### config.mk
export PLATFORM = asap7
export DESIGN_NAME = md_sched
export DESIGN_NICKNAME = d
export VERILOG_FILES = /design/src/rtl/md_pkg.sv /design/src/rtl/md_sched.sv
export SDC_FILE = /design/constraint.sdc
export NUM_CORES = 1
export LEC_CHECK = 0
export BUFFER_PORTS_ARGS = -buffer_cell BUFx2_ASAP7_75t_R
export CORE_ASPECT_RATIO = 1.2
export CORE_MARGIN = 1.2
export CORE_UTILIZATION = 45
export CORNER = TC
export DETAILED_ROUTE_END_ITERATION = 7
export PLACE_DENSITY_LB_ADDON = 0.12
export SLEW_MARGIN = 30
export SYNTH_ARGS = -nofsm -noshare
export SYNTH_HDL_FRONTEND = slang
export SYNTH_SLANG_ARGS = --single-unit
export TNS_END_PERCENT = 100
### constraint.sdc
# times in ps, capacitances in fF
create_clock -name clk -period 409 [get_ports clk]
set_input_delay 0 -clock clk [delete_from_list [all_inputs] [get_ports clk]]
set_output_delay 0 -clock clk [all_outputs]
set_load 2 [all_outputs]
### src/rtl/md_pkg.sv
// Shared encodings for the multiply/divide issue controller: op codes,
// the idle drive value and the occupancy state encoding.
package md_pkg;

  localparam logic [2:0] OP_MULT  = 3'b000;
  localparam logic [2:0] OP_MULTU = 3'b001;
  localparam logic [2:0] OP_DIV   = 3'b010;
  localparam logic [2:0] OP_DIVU  = 3'b011;
  localparam logic [2:0] OP_MTHI  = 3'b100;
  localparam logic [2:0] OP_MTLO  = 3'b101;
  localparam logic [2:0] OP_MFHI  = 3'b110;
  localparam logic [2:0] OP_MFLO  = 3'b111;

  // Falls into the unit's default branch, so an idle unit never writes hi/lo.
  localparam logic [2:0] OP_NOP   = 3'b111;

  typedef enum logic [1:0] {
    IDLE = 2'd0,
    MUL  = 2'd1,
    DIV  = 2'd2
  } md_state_e;

endpackage

### src/rtl/md_sched.sv
// Issue and hazard controller for the P6 multiply/divide unit: decodes the
// E-stage md op, drives Start/md_op and stalls D-stage md ops while busy.
module md_sched
  import md_pkg::*;
#(
  parameter int MULT_CYCLES = 5,
  parameter int DIV_CYCLES  = 10,
  parameter int CNT_W       = 4
) (
  input  logic        clk,
  input  logic        reset,
  input  logic        id_md_valid,
  input  logic        ex_md_valid,
  input  logic [2:0]  ex_md_op,
  input  logic        ex_kill,
  output logic        md_start,
  output logic [2:0]  md_op,
  output logic        rd_hi,
  output logic        stall,
  output logic        busy,
  output logic        proto_err,
  output logic [15:0] stall_cnt,
  output logic [1:0]  dbg_state
);

  md_state_e        r_state;
  logic [CNT_W-1:0] r_cnt;
  logic             r_proto_err;
  logic [15:0]      r_stall_cnt;

  logic w_go;
  logic w_issue;
  logic w_mt;
  logic w_bad;

  // Handshake: md_start is a one-cycle strobe qualified by md_op. The unit
  // offers no ready; occupancy is inferred from the local latency counter,
  // so MULT_CYCLES/DIV_CYCLES must match the unit exactly.
  assign w_go    = ex_md_valid & ~ex_kill;
  assign w_issue = w_go & ~ex_md_op[2] & (r_state == IDLE);
  assign w_mt    = w_go & (ex_md_op[2:1] == 2'b10) & (r_state == IDLE);
  assign w_bad   = w_go & (ex_md_op[2:1] != 2'b11) & (r_state != IDLE);

  assign md_start  = w_issue;
  assign md_op     = (w_issue | w_mt) ? ex_md_op : OP_NOP;
  assign rd_hi     = (ex_md_op == OP_MFHI);
  assign busy      = w_issue | (r_state != IDLE);
  assign stall     = id_md_valid & busy;
  assign proto_err = r_proto_err;
  assign stall_cnt = r_stall_cnt;
  assign dbg_state = r_state;

  always_ff @(posedge clk or negedge reset) begin
    if (!reset) begin
      r_state     <= IDLE;
      r_cnt       <= '0;
      r_proto_err <= 1'b0;
      r_stall_cnt <= '0;
    end else begin
      case (r_state)
        IDLE: begin
          if (w_issue) begin
            if (ex_md_op[1]) begin
              r_state <= DIV;
              r_cnt   <= CNT_W'(DIV_CYCLES);
            end else begin
              r_state <= MUL;
              r_cnt   <= CNT_W'(MULT_CYCLES);
            end
          end
        end
        MUL, DIV: begin
          // The unit cannot abort, so the count always runs to completion.
          if (r_cnt == CNT_W'(1)) begin
            r_state <= IDLE;
            r_cnt   <= '0;
          end else begin
            r_cnt <= r_cnt - CNT_W'(1);
          end
        end
        default: begin
          r_state <= IDLE;
          r_cnt   <= '0;
        end
      endcase

      if (w_bad) r_proto_err <= 1'b1;
      if (stall && (r_stall_cnt != 16'hFFFF)) r_stall_cnt <= r_stall_cnt + 16'd1;
    end
  end

endmodule

==> flow_summary.yaml, run 1 <==
run_status:
  outcome: "complete, no violations"
yosys:
  synth_comb_area_leader: "simple AND/OR/NAND/NOR gates"
  synth_xor_area_share_pct: 11.1
  ys_seq_elements: 23
  synthTopCellsByCount: "27 x INVx1, 23 x DFFASRHQNx1, 8 x XNOR2x2, 7 x AND3x1, 7 x NOR2x1"
  avgSynthCellArea_sq_um: 0.146
  synthCells: 132
  yosys_warnings: 1
  synthAdderAreaFrac_pct: 0
  synth.distinct_cells: 27
  synth_compound_area_share_pct: 11.7
  synthSimpleGateAreaFrac_pct: 23.8
  yosys.area.top_type: "DFFASRHQNx1"
  async_flop_share_pct: 100
  ys_seq_area_share_pct: 45.2
  yosys.area.top_type_share_pct: 45.2
  synth_area_sq_um: 19.3
  synthTopCellsByArea: "DFFASRHQNx1 45%, XNOR2x2 6.7%, INVx1 6.1%"
  synth_flop_cell: "DFFASRHQNx1"
  yosysMostFrequentCell: "INVx1"
sta:
  period_needed_ps: 327
  worst_hold_slack_ps: 1.45
  max_slew_margin_pct: 67.7
  rsz0062_at_grt: "false"
  finClkSkew_ps: 5.45
  fin_crit_sh_pct: 79.9
  tns_ps: 0
  worst_slack_ps: 82.3
  slew_viol_final: 0
  hold_viol: 0
  setup_violations: 0
  tightest_slew_ps: 103
  fmax_ghz: 3.06
floorplan:
  die_w_microns: 8.37
  num_rows: 25
  fp.dieArea_sq_um: 80.1
  coreArea_sq_um: 39.7
  ioPinCount: 34
  die-height_microns: 9.57
  initial_core_util_pct: 48.5
final_layout:
  fin_cells: 249
  syn2layout_area_growth_pct: 28.5
  seq_area_sq_um: 8.72
  fillers: 226
  finish.utilization_pct: 62.3
  multiInputGateArea_sq_um: 8.98
  n_antenna_cell: 0
  layout.nets: 208
  drive_gt1_share_pct: 34.7
critical_path:
  cpLargestDelayFamily: "simple AND/OR/NAND/NOR gates"
  critPathSlowestCell: "DFFASRHQNx1"
  arrival_ps: 357
  startpoint_type: "flop"
  path_cells: "NAND2x2, AO31x2, AND5x2, AND5x1, XNOR2x1"
  critPathKind: "reg -> reg"
  path_max_fanout: 10
  end_kind: "flop"
  critPathMaxStageDelay_ps: 91
  timing.critical_path.buf_inv: 0
  crit_required_ps: 440
routing:
  m2Wirelength_microns: 125
  dr.pass1.iters: 2
  drtIter0Drc: 24
  m4_length_microns: 44
  wirelength_microns: 366
  vias: 1435
  wl_per_cell_microns: 1.47
  ant_nets: 0
  drc_errors: 0
  viasPerCell: 5.76
  wl_m3_microns: 184
cts:
  ctsHtreeMaxLevel: 1
  clock_sinks: 23
  cts-root-buf: "BUFx2"
  cts_tree: "built"
  cts_max_path_buffers: 2
  cts-buffers-inserted: 3
  clkLatencyLatePin_ps: 49
  clkTransAtPathRegs_ps: 37
  cts.repair.resized: 0
power_and_ir_drop:
  internal-power_uw: 198
  peakVddDrop_mv: 4.84
  switching_share_pct: 40.6
  power.share.clock_pct: 8.9
  leakage_uw: 0.0173
  switching_power_uw: 135
  share_comb_of_total_power_pct: 51.0
  power.density_mw_per_mm2: 13400
  power_frac_seq_pct: 40.0
global_route:
  grt_max_degree: 24
  grt_busiest_layer: "M3"
  overflow: 0
  m4_usage_pct: 2.85
  gr-usage-m3_pct: 13.0
  grt_pass1_vias: 1420
  grt_pass1_wl_microns: 629
  use_m2_pct: 12.1
  grt_usage_pct: 6.13
placement:
  place.gp.congestion: 0.495
  dp_slack_ps: 84.4
  place_inst: 235
  numPortBuffers: 33
  dp_hpwl_microns: 285
hold_path:
  hold_class: "in -> reg"
job:
  max-cap-violations: 0
[routing by layer]
layer,up-vias,part of all wire (%)
M5,0,3.0
M4,13,12
M2,798,34
M1,538,-
M3,86,50
M6,0,0
M7,-,0
[flip-flops by register name (all words and copies together) (netlist names)]
signal / cells
stall_cnt: 16
dbg_state: 2
r_cnt: 4
proto_err: 1
[worst register-to-register path: stages (launching register included)]
cell and delay, ps:
DFFASRHQNx1 91, NAND2x2 34, AO31x2 50, AND5x2 60
AND5x1 50, XNOR2x1 24
[layout by cell type, fill, tap and decap left out, types with 3 or more instances in the layout]
| cell type | synthesis | routed |
|---|---|---|
| AND4x1 | 5 | 5 |
| OR2x2 | 3 | 3 |
| NOR2x1 | 7 | 7 |
| TIEHIx1 | 1 | 23 |
| AOI21x1 | 6 | 6 |
| INVx1 | 27 | 27 |
| AND3x1 | 7 | 7 |
| XNOR2x1 | 4 | 4 |
| OR4x1 | 6 | 6 |
| AO21x1 | 6 | 6 |
| NAND2x1 | 5 | 5 |
| AND2x2 | 3 | 3 |
| XNOR2x2 | 8 | 8 |
| DFFASRHQNx1 | 23 | 23 |
| OAI21x1 | 3 | 3 |
| BUFx2 | 0 | 47 |
| OR3x1 | 5 | 5 |
| OA211x2 | 3 | 3 |
[through the flow]
| step | area (sq um) | power, uW |
|---|---|---|
| detailed placement | 23.8 | 305 |
| finish | 24.8 | 333 |
| global placement | 23.8 | 302 |
| floorplan | 20.2 | 270 |
| global route | 24.8 | 348 |
| CTS | 24.8 | 335 |
[path summary, 6_finish.rpt]
kind | from | endpoint | slack [ps] | cells after the start
min in group asynchronous | reset | stall_cnt[6] | 4 | 4
hold / removal | ex_md_op[1] | dbg_state[0] | 1 | 4
setup reg to reg | dbg_state[0] | stall_cnt[14] | 82 | 5
hold reg to reg | stall_cnt[7] | stall_cnt[7] | 59 | 1
max in group asynchronous | reset | r_cnt[0] | 375 | 4
setup / recovery | dbg_state[0] | stall_cnt[14] | 82 | 5
[cells by family (layout without fill, tap and decap cells)]
family          count (synthesis)  count (layout)
xor+xnor                       13              13
other cells                     1              23
simple gates                   46              46
compound gates                 20              20
buf+inv                        29              74
flops                          23              23
[what timing repair did]
item                                   CTS  global route
setup buffers                            0             0
endpoints found under the hold margin   28             0
hold buffers                            10             0
[power by group through the flow]
stage          Clock (uW)  Combinational (uW)  Sequential, uW
6_report             29.7                 170             133
5_1_grt              32.3                 180             136
4_1_cts              30.2                 172             133
3_5_place_dp            0                 170             136
3_3_place_gp            0                 168             135
2_1_floorplan           0                 138             132
[area by class of cell]
| type | count | area share [%] |
|---|---|---|
| inverters | 27 | 4.77 |
| tie cells | 23 | 4.06 |
| clock buffers | 4 | 1.18 |
| well taps | 50 | 5.89 |
| flip-flops and latches | 23 | 35.2 |
| multi-input cells | 79 | 36.3 |
| repair buffers | 43 | 12.7 |
Note: power is estimated with default switching activity, not from simulation.
==> inputs of run 2 (changes only) <==
- clock period: 409 -> 320 ps (I/O delays scaled with it)
==> flow_summary.yaml, run 2 (synthesized netlist as in run 1, its figures left out) <==
final_layout:
  syn2layout_area_growth_pct: 30.0
  drive_gt1_share_pct: 35.6
  final_common_cell: "BUFx2"
  largest_reg_flops: 16
  fillers: 209
  n_antenna_cell: 0
  layout.nets: 211
  final_cell_mix: "46 x BUFx2, 27 x INVx1, 23 x DFFASRHQNx1, 23 x TIEHIx1, 8 x XNOR2x2"
  fin_cells: 252
global_route:
  overflow: 0
  grt_pass1_vias: 1454
  grt_usage_pct: 6.16
  grt_pass1_wl_microns: 632
  grt_max_degree: 24
floorplan:
  fp.dieArea_sq_um: 80.1
  coreArea_sq_um: 39.7
  die-height_microns: 9.57
  ioPinCount: 34
  initial_core_util_pct: 48.5
  num_rows: 25
  die_w_microns: 8.37
sta:
  slew_viol_final: 0
  fmax_ghz: 3.24
  fin_crit_sh_pct: 96.5
  tightest_slew_ps: 104
  tns_ps: 0
  setup_violations: 0
  hold_viol: 0
  worst_slack_ps: 11.3
  rsz0062_at_grt: "false"
  finClkSkew_ps: 5.46
  period_needed_ps: 309
  max_slew_margin_pct: 67.4
cts:
  ctsHtreeMaxLevel: 1
  cts-root-buf: "BUFx2"
  clkLatencyLatePin_ps: 49
  cts-buffers-inserted: 3
  postCtsSetupRepairBufs: 0
  cts_max_path_buffers: 2
  clock_sinks: 23
  cts_tree: "built"
  clkTransAtPathRegs_ps: 36
routing:
  ant_nets: 0
  wl_per_cell_microns: 1.50
  vias: 1429
  drtIter0Drc: 11
  dr.pass1.iters: 2
  viasPerCell: 5.67
  wirelength_microns: 379
  drc_errors: 0
critical_path:
  reg2reg_setup_slack_ps: 11
  critPathKind: "reg -> reg"
  timing.rr.end: "stall_cnt[6]"
  cpLargestDelayFamily: "simple AND/OR/NAND/NOR gates"
  critPathMaxStageDelay_ps: 78
  startpoint_type: "flop"
  arrival_ps: 343
  critPathSlowestCell: "DFFASRHQNx1"
  r2r_start: "stall_cnt[10]"
  crit_required_ps: 354
  crit_top_cell: "OR4x1"
  path_cells: "OR4x1, OR3x1, OR4x1, NAND2x1, XNOR2x2"
  timing.critical_path.buf_inv: 0
  path_max_fanout: 9
  end_kind: "flop"
  worst-r2r-cell-count: 5
power_and_ir_drop:
  switching_power_uw: 176
  peakVddDrop_mv: 6.32
  switching_share_pct: 40.5
  internal-power_uw: 258
  leakage_uw: 0.0179
  power.share.clock_pct: 8.7
  p_total_uw: 434
  power.density_mw_per_mm2: 17300
  share_comb_of_total_power_pct: 52.7
  power_frac_seq_pct: 38.6
hold_path:
  hold_class: "in -> reg"
  min_to: "dbg_state[0]"
  worstHoldPathCells: 4
  worstHoldStart: "ex_md_op[1]"
placement:
  place_inst: 239
  dp_hpwl_microns: 296
  dp_slack_ps: 17.2
  numPortBuffers: 33
  place.gp.congestion: 0.493
run_status:
  outcome: "complete, no violations"
job:
  max-cap-violations: 0
==> run 2: changes by cell type in the layout (fill, tap and decap cells not counted), sizes merged <==
cell  delta
BUF      +3
==> run 2: power by group through the flow <==
stage | clock [uW] | sequential [uW] | combinational, uW
after floorplan | 0 | 168 | 177
after global placement | 0 | 169 | 225
after detailed placement | 0 | 170 | 228
after CTS | 38.2 | 167 | 230
after global routing | 40.8 | 170 | 241
final | 37.8 | 167 | 229
==> run 2: layout make-up <==
cell class / count / area, sq um / share of cell area, %
multi-input cells: 79 / 8.98 / 35.9
flip-flops and latches: 23 / 8.72 / 34.8
repair buffers: 46 / 3.41 / 13.6
well taps: 50 / 1.46 / 5.82
inverters: 27 / 1.18 / 4.71
tie cells: 23 / 1.01 / 4.02
clock buffers: 4 / 0.292 / 1.16
==> run 2: per-layer routing <==
metal | wire length [microns] | up-vias | GRT usage (%) | share of wire, %
M6 | 0 | 0 | 0 | 0
M3 | 190 | 94 | 13.0 | 50
M7 | 0 | - | 0 | 0
M1 | - | 544 | - | -
M4 | 45 | 13 | 3.11 | 12
M5 | 10 | 0 | 1.84 | 2.6
M2 | 133 | 778 | 12.0 | 35
==> run 2: metrics by stage <==
step,utilization [%],cell area [sq um],hold WS (ps)
after floorplan,-,20.2,-21.2
after global routing,63.0,25.0,2.34
after global placement,60.7,24.1,19.3
final,63.0,25.0,2.64
after detailed placement,60.7,24.1,20.0
after CTS,63.0,25.0,0.707
==> run 2: tightest hold or removal path: stages <==
cell and delay (ps):
BUFx2 13, BUFx2 23, OR4x1 24, OAI21x1 10
==> run 2: repair_timing <==
| item | in CTS | in global routing |
|---|---|---|
| hold buffers | 9 | 0 |
| endpoints found under the hold margin | 26 | 0 |
| gates resized for setup | 0 | 0 |
==> run 2: how the worst max path moves through the flow <==
stage	startpoint	to	slack (ps)	cells after the start
final	stall_cnt[10]	stall_cnt[6]	11	5
after global routing	stall_cnt[10]	stall_cnt[6]	2	5
after CTS	stall_cnt[10]	stall_cnt[6]	10	5
after detailed placement	stall_cnt[10]	stall_cnt[6]	17	5
after global placement	stall_cnt[10]	stall_cnt[3]	23	5
after floorplan	dbg_state[0]	stall_cnt[14]	4	6
==> inputs of run 3 (changes only) <==
- ABC_AREA: not set -> 1
- CAP_MARGIN: not set -> 30
==> flow_summary.yaml, run 3 <==
global_route:
  grt_usage_pct: 5.96
  grt_pass1_wl_microns: 756
  overflow: 0
  grt_max_degree: 24
  grt_pass1_vias: 1709
yosys:
  async_flop_share_pct: 100
  yosysMostFrequentCell: "INVx1"
  ys_seq_elements: 23
  synthTopCellsByCount: "34 x INVx1, 32 x NAND2x1, 30 x NOR2x1, 23 x DFFASRHQNx1, 19 x OAI21x1"
  avgSynthCellArea_sq_um: 0.131
  synth_area_sq_um: 24.9
  ys_seq_area_share_pct: 35.0
  synthTopCellsByArea: "DFFASRHQNx1 35%, NAND2x1 11%, NOR2x1 11%"
  synth.distinct_cells: 24
  yosys_warnings: 1
  yosys.area.top_type_share_pct: 35.0
  yosys.area.top_type: "DFFASRHQNx1"
  synthCells: 190
  synth_flop_cell: "DFFASRHQNx1"
power_and_ir_drop:
  switching_share_pct: 48.4
  power_frac_seq_pct: 32.2
  power.share.clock_pct: 9.7
  peakVddDrop_mv: 2.00
  switching_power_uw: 192
  internal-power_uw: 205
  share_comb_of_total_power_pct: 58.0
  power.density_mw_per_mm2: 12800
  leakage_uw: 0.0217
final_layout:
  layout.nets: 268
  final_common_cell: "BUFx2"
  drive_gt1_share_pct: 29.3
  n_antenna_cell: 0
  final_cell_mix: "44 x BUFx2, 34 x INVx1, 32 x NAND2x1"
  syn2layout_area_growth_pct: 24.1
  largest_reg_flops: 16
floorplan:
  num_rows: 29
  ioPinCount: 34
  die_w_microns: 9.19
  coreArea_sq_um: 52.9
  initial_core_util_pct: 47.2
  fp.dieArea_sq_um: 97.0
  die-height_microns: 10.6
critical_path:
  startpoint_type: "flop"
  worst-r2r-cell-count: 6
  crit_required_ps: 320
  path_max_fanout: 6
  end_kind: "output port"
  arrival_ps: 297
  critPathSlowestCell: "DFFASRHQNx1"
  timing.rr.end: "stall_cnt[0]"
  critPathKind: "reg -> out"
  r2r_start: "stall_cnt[0]"
  critPathMaxStageDelay_ps: 88
  reg2reg_setup_slack_ps: 27
  path_cells: "NAND2x2, INVx1, AOI21x1, BUFx3, BUFx2"
routing:
  wirelength_microns: 443
  viasPerCell: 5.29
  vias: 1677
  wl_m3_microns: 238
  wl_per_cell_microns: 1.40
  ant_nets: 0
  m2Wirelength_microns: 158
  m4_length_microns: 37
  dr.pass1.iters: 2
  drtIter0Drc: 25
  drc_errors: 0
cts:
  clock_sinks: 23
  clkTransAtPathRegs_ps: 40
  cts-root-buf: "BUFx2"
  cts-buffers-inserted: 3
  cts_max_path_buffers: 2
  cts.repair.resized: 0
  cts_tree: "built"
  clkLatencyLatePin_ps: 49
  ctsHtreeMaxLevel: 1
run_status:
  outcome: "complete, no violations"
sta:
  period_needed_ps: 297
  worst_hold_slack_ps: 4.36
  fin_crit_sh_pct: 92.7
  tightest_slew_ps: 103
  finClkSkew_ps: 5.14
  rsz0062_at_grt: "false"
  hold_viol: 0
  slew_viol_final: 0
  fmax_ghz: 3.37
  tns_ps: 0
  max_slew_margin_pct: 67.8
  setup_violations: 0
hold_path:
  hold_class: "in -> async"
job:
  max-cap-violations: 0
placement:
  dp_hpwl_microns: 370
  place.gp.congestion: 0.512
  numPortBuffers: 33
run 3: cell types whose count changed after synthesis, sizes merged, moves of 5 or more:
cell,previous run,this run
AND3,7,1
INV,27,35
NAND2,6,36
NAND3,1,6
NOR2,7,33
OAI21,3,19
OR4,6,0
XNOR2,12,1
XOR2,1,14
run 3: metrics by stage:
stage	util (%)	cells	power, uW	setup slack (ps)	area, sq um
2_1_floorplan	-	212	319	47.0	25.9
3_3_place_gp	57.0	306	359	33.3	30.1
3_5_place_dp	57.0	306	361	31.2	30.1
4_1_cts	58.5	317	400	21.0	30.9
5_1_grt	58.5	317	416	11.5	30.9
6_report	58.5	317	396	23.2	30.9
run 3: kinds of logic (layout without fill, tap and decap cells):
kind of cell	count (synthesis)	count (layout)	share of synthesized area (%)
AOI/OAI and AO/OA	31	31	14.4
and+or+nand+nor	83	83	33.3
other	1	23	0.175
buffers and inverters	37	84	7.49
DFF	23	23	35.0
xor gates and xnor gates	15	15	9.65
run 3: timing repair:
| item | CTS | global route |
|---|---|---|
| hold buffers | 7 | 0 |
| setup buffers | 0 | 0 |
| hold endpoints to repair | 27 | 0 |
run 3: layer usage:
layer,up-vias,track usage (%),share of wire [%]
M2,906,11.1,36
M3,60,13.8,54
M4,17,2.56,8.4
M6,0,0,0
M7,-,0,0
M1,694,-,-
M5,0,1.30,1.8
run 3: worst max-delay path, delay by kind of cell (launching register included):
| family | cells | cell delay, ps |
|---|---|---|
| DFF | 1 | 88 |
| buffers and inverters | 3 | 83 |
| AOI/OAI and AO/OA | 1 | 39 |
| and+or+nand+nor | 1 | 35 |
run 3: final cells by class:
class / count / area (sq um)
Clock buffer: 4 / 0.292
Fill cell: 331 / 21.9
Inverter: 35 / 1.57
Multi-Input combinational cell: 129 / 14.3
Sequential cell: 23 / 8.72
Tap cell: 58 / 1.69
Tie cell: 23 / 1.01
Timing Repair Buffer: 45 / 3.35
run 3: worst max-delay path by stage:
stage	slack (ps)	cells after the start	end	start
after floorplan	47	6	stall_cnt[0]	stall_cnt[1]
after global placement	33	6	stall_cnt[0]	stall_cnt[0]
after detailed placement	31	6	stall_cnt[0]	stall_cnt[0]
after CTS	21	5	stall	dbg_state[0]
after global routing	11	5	stall	dbg_state[0]
final	23	5	stall	dbg_state[0]
run 3: power groups by stage:
stage	logic (uW)	clock network, uW	registers (uW)
floorplan	191	0	129
global placement	228	0	130
detailed placement	231	0	130
CTS	232	40.2	128
global route	244	42.2	130
finish	230	38.6	128
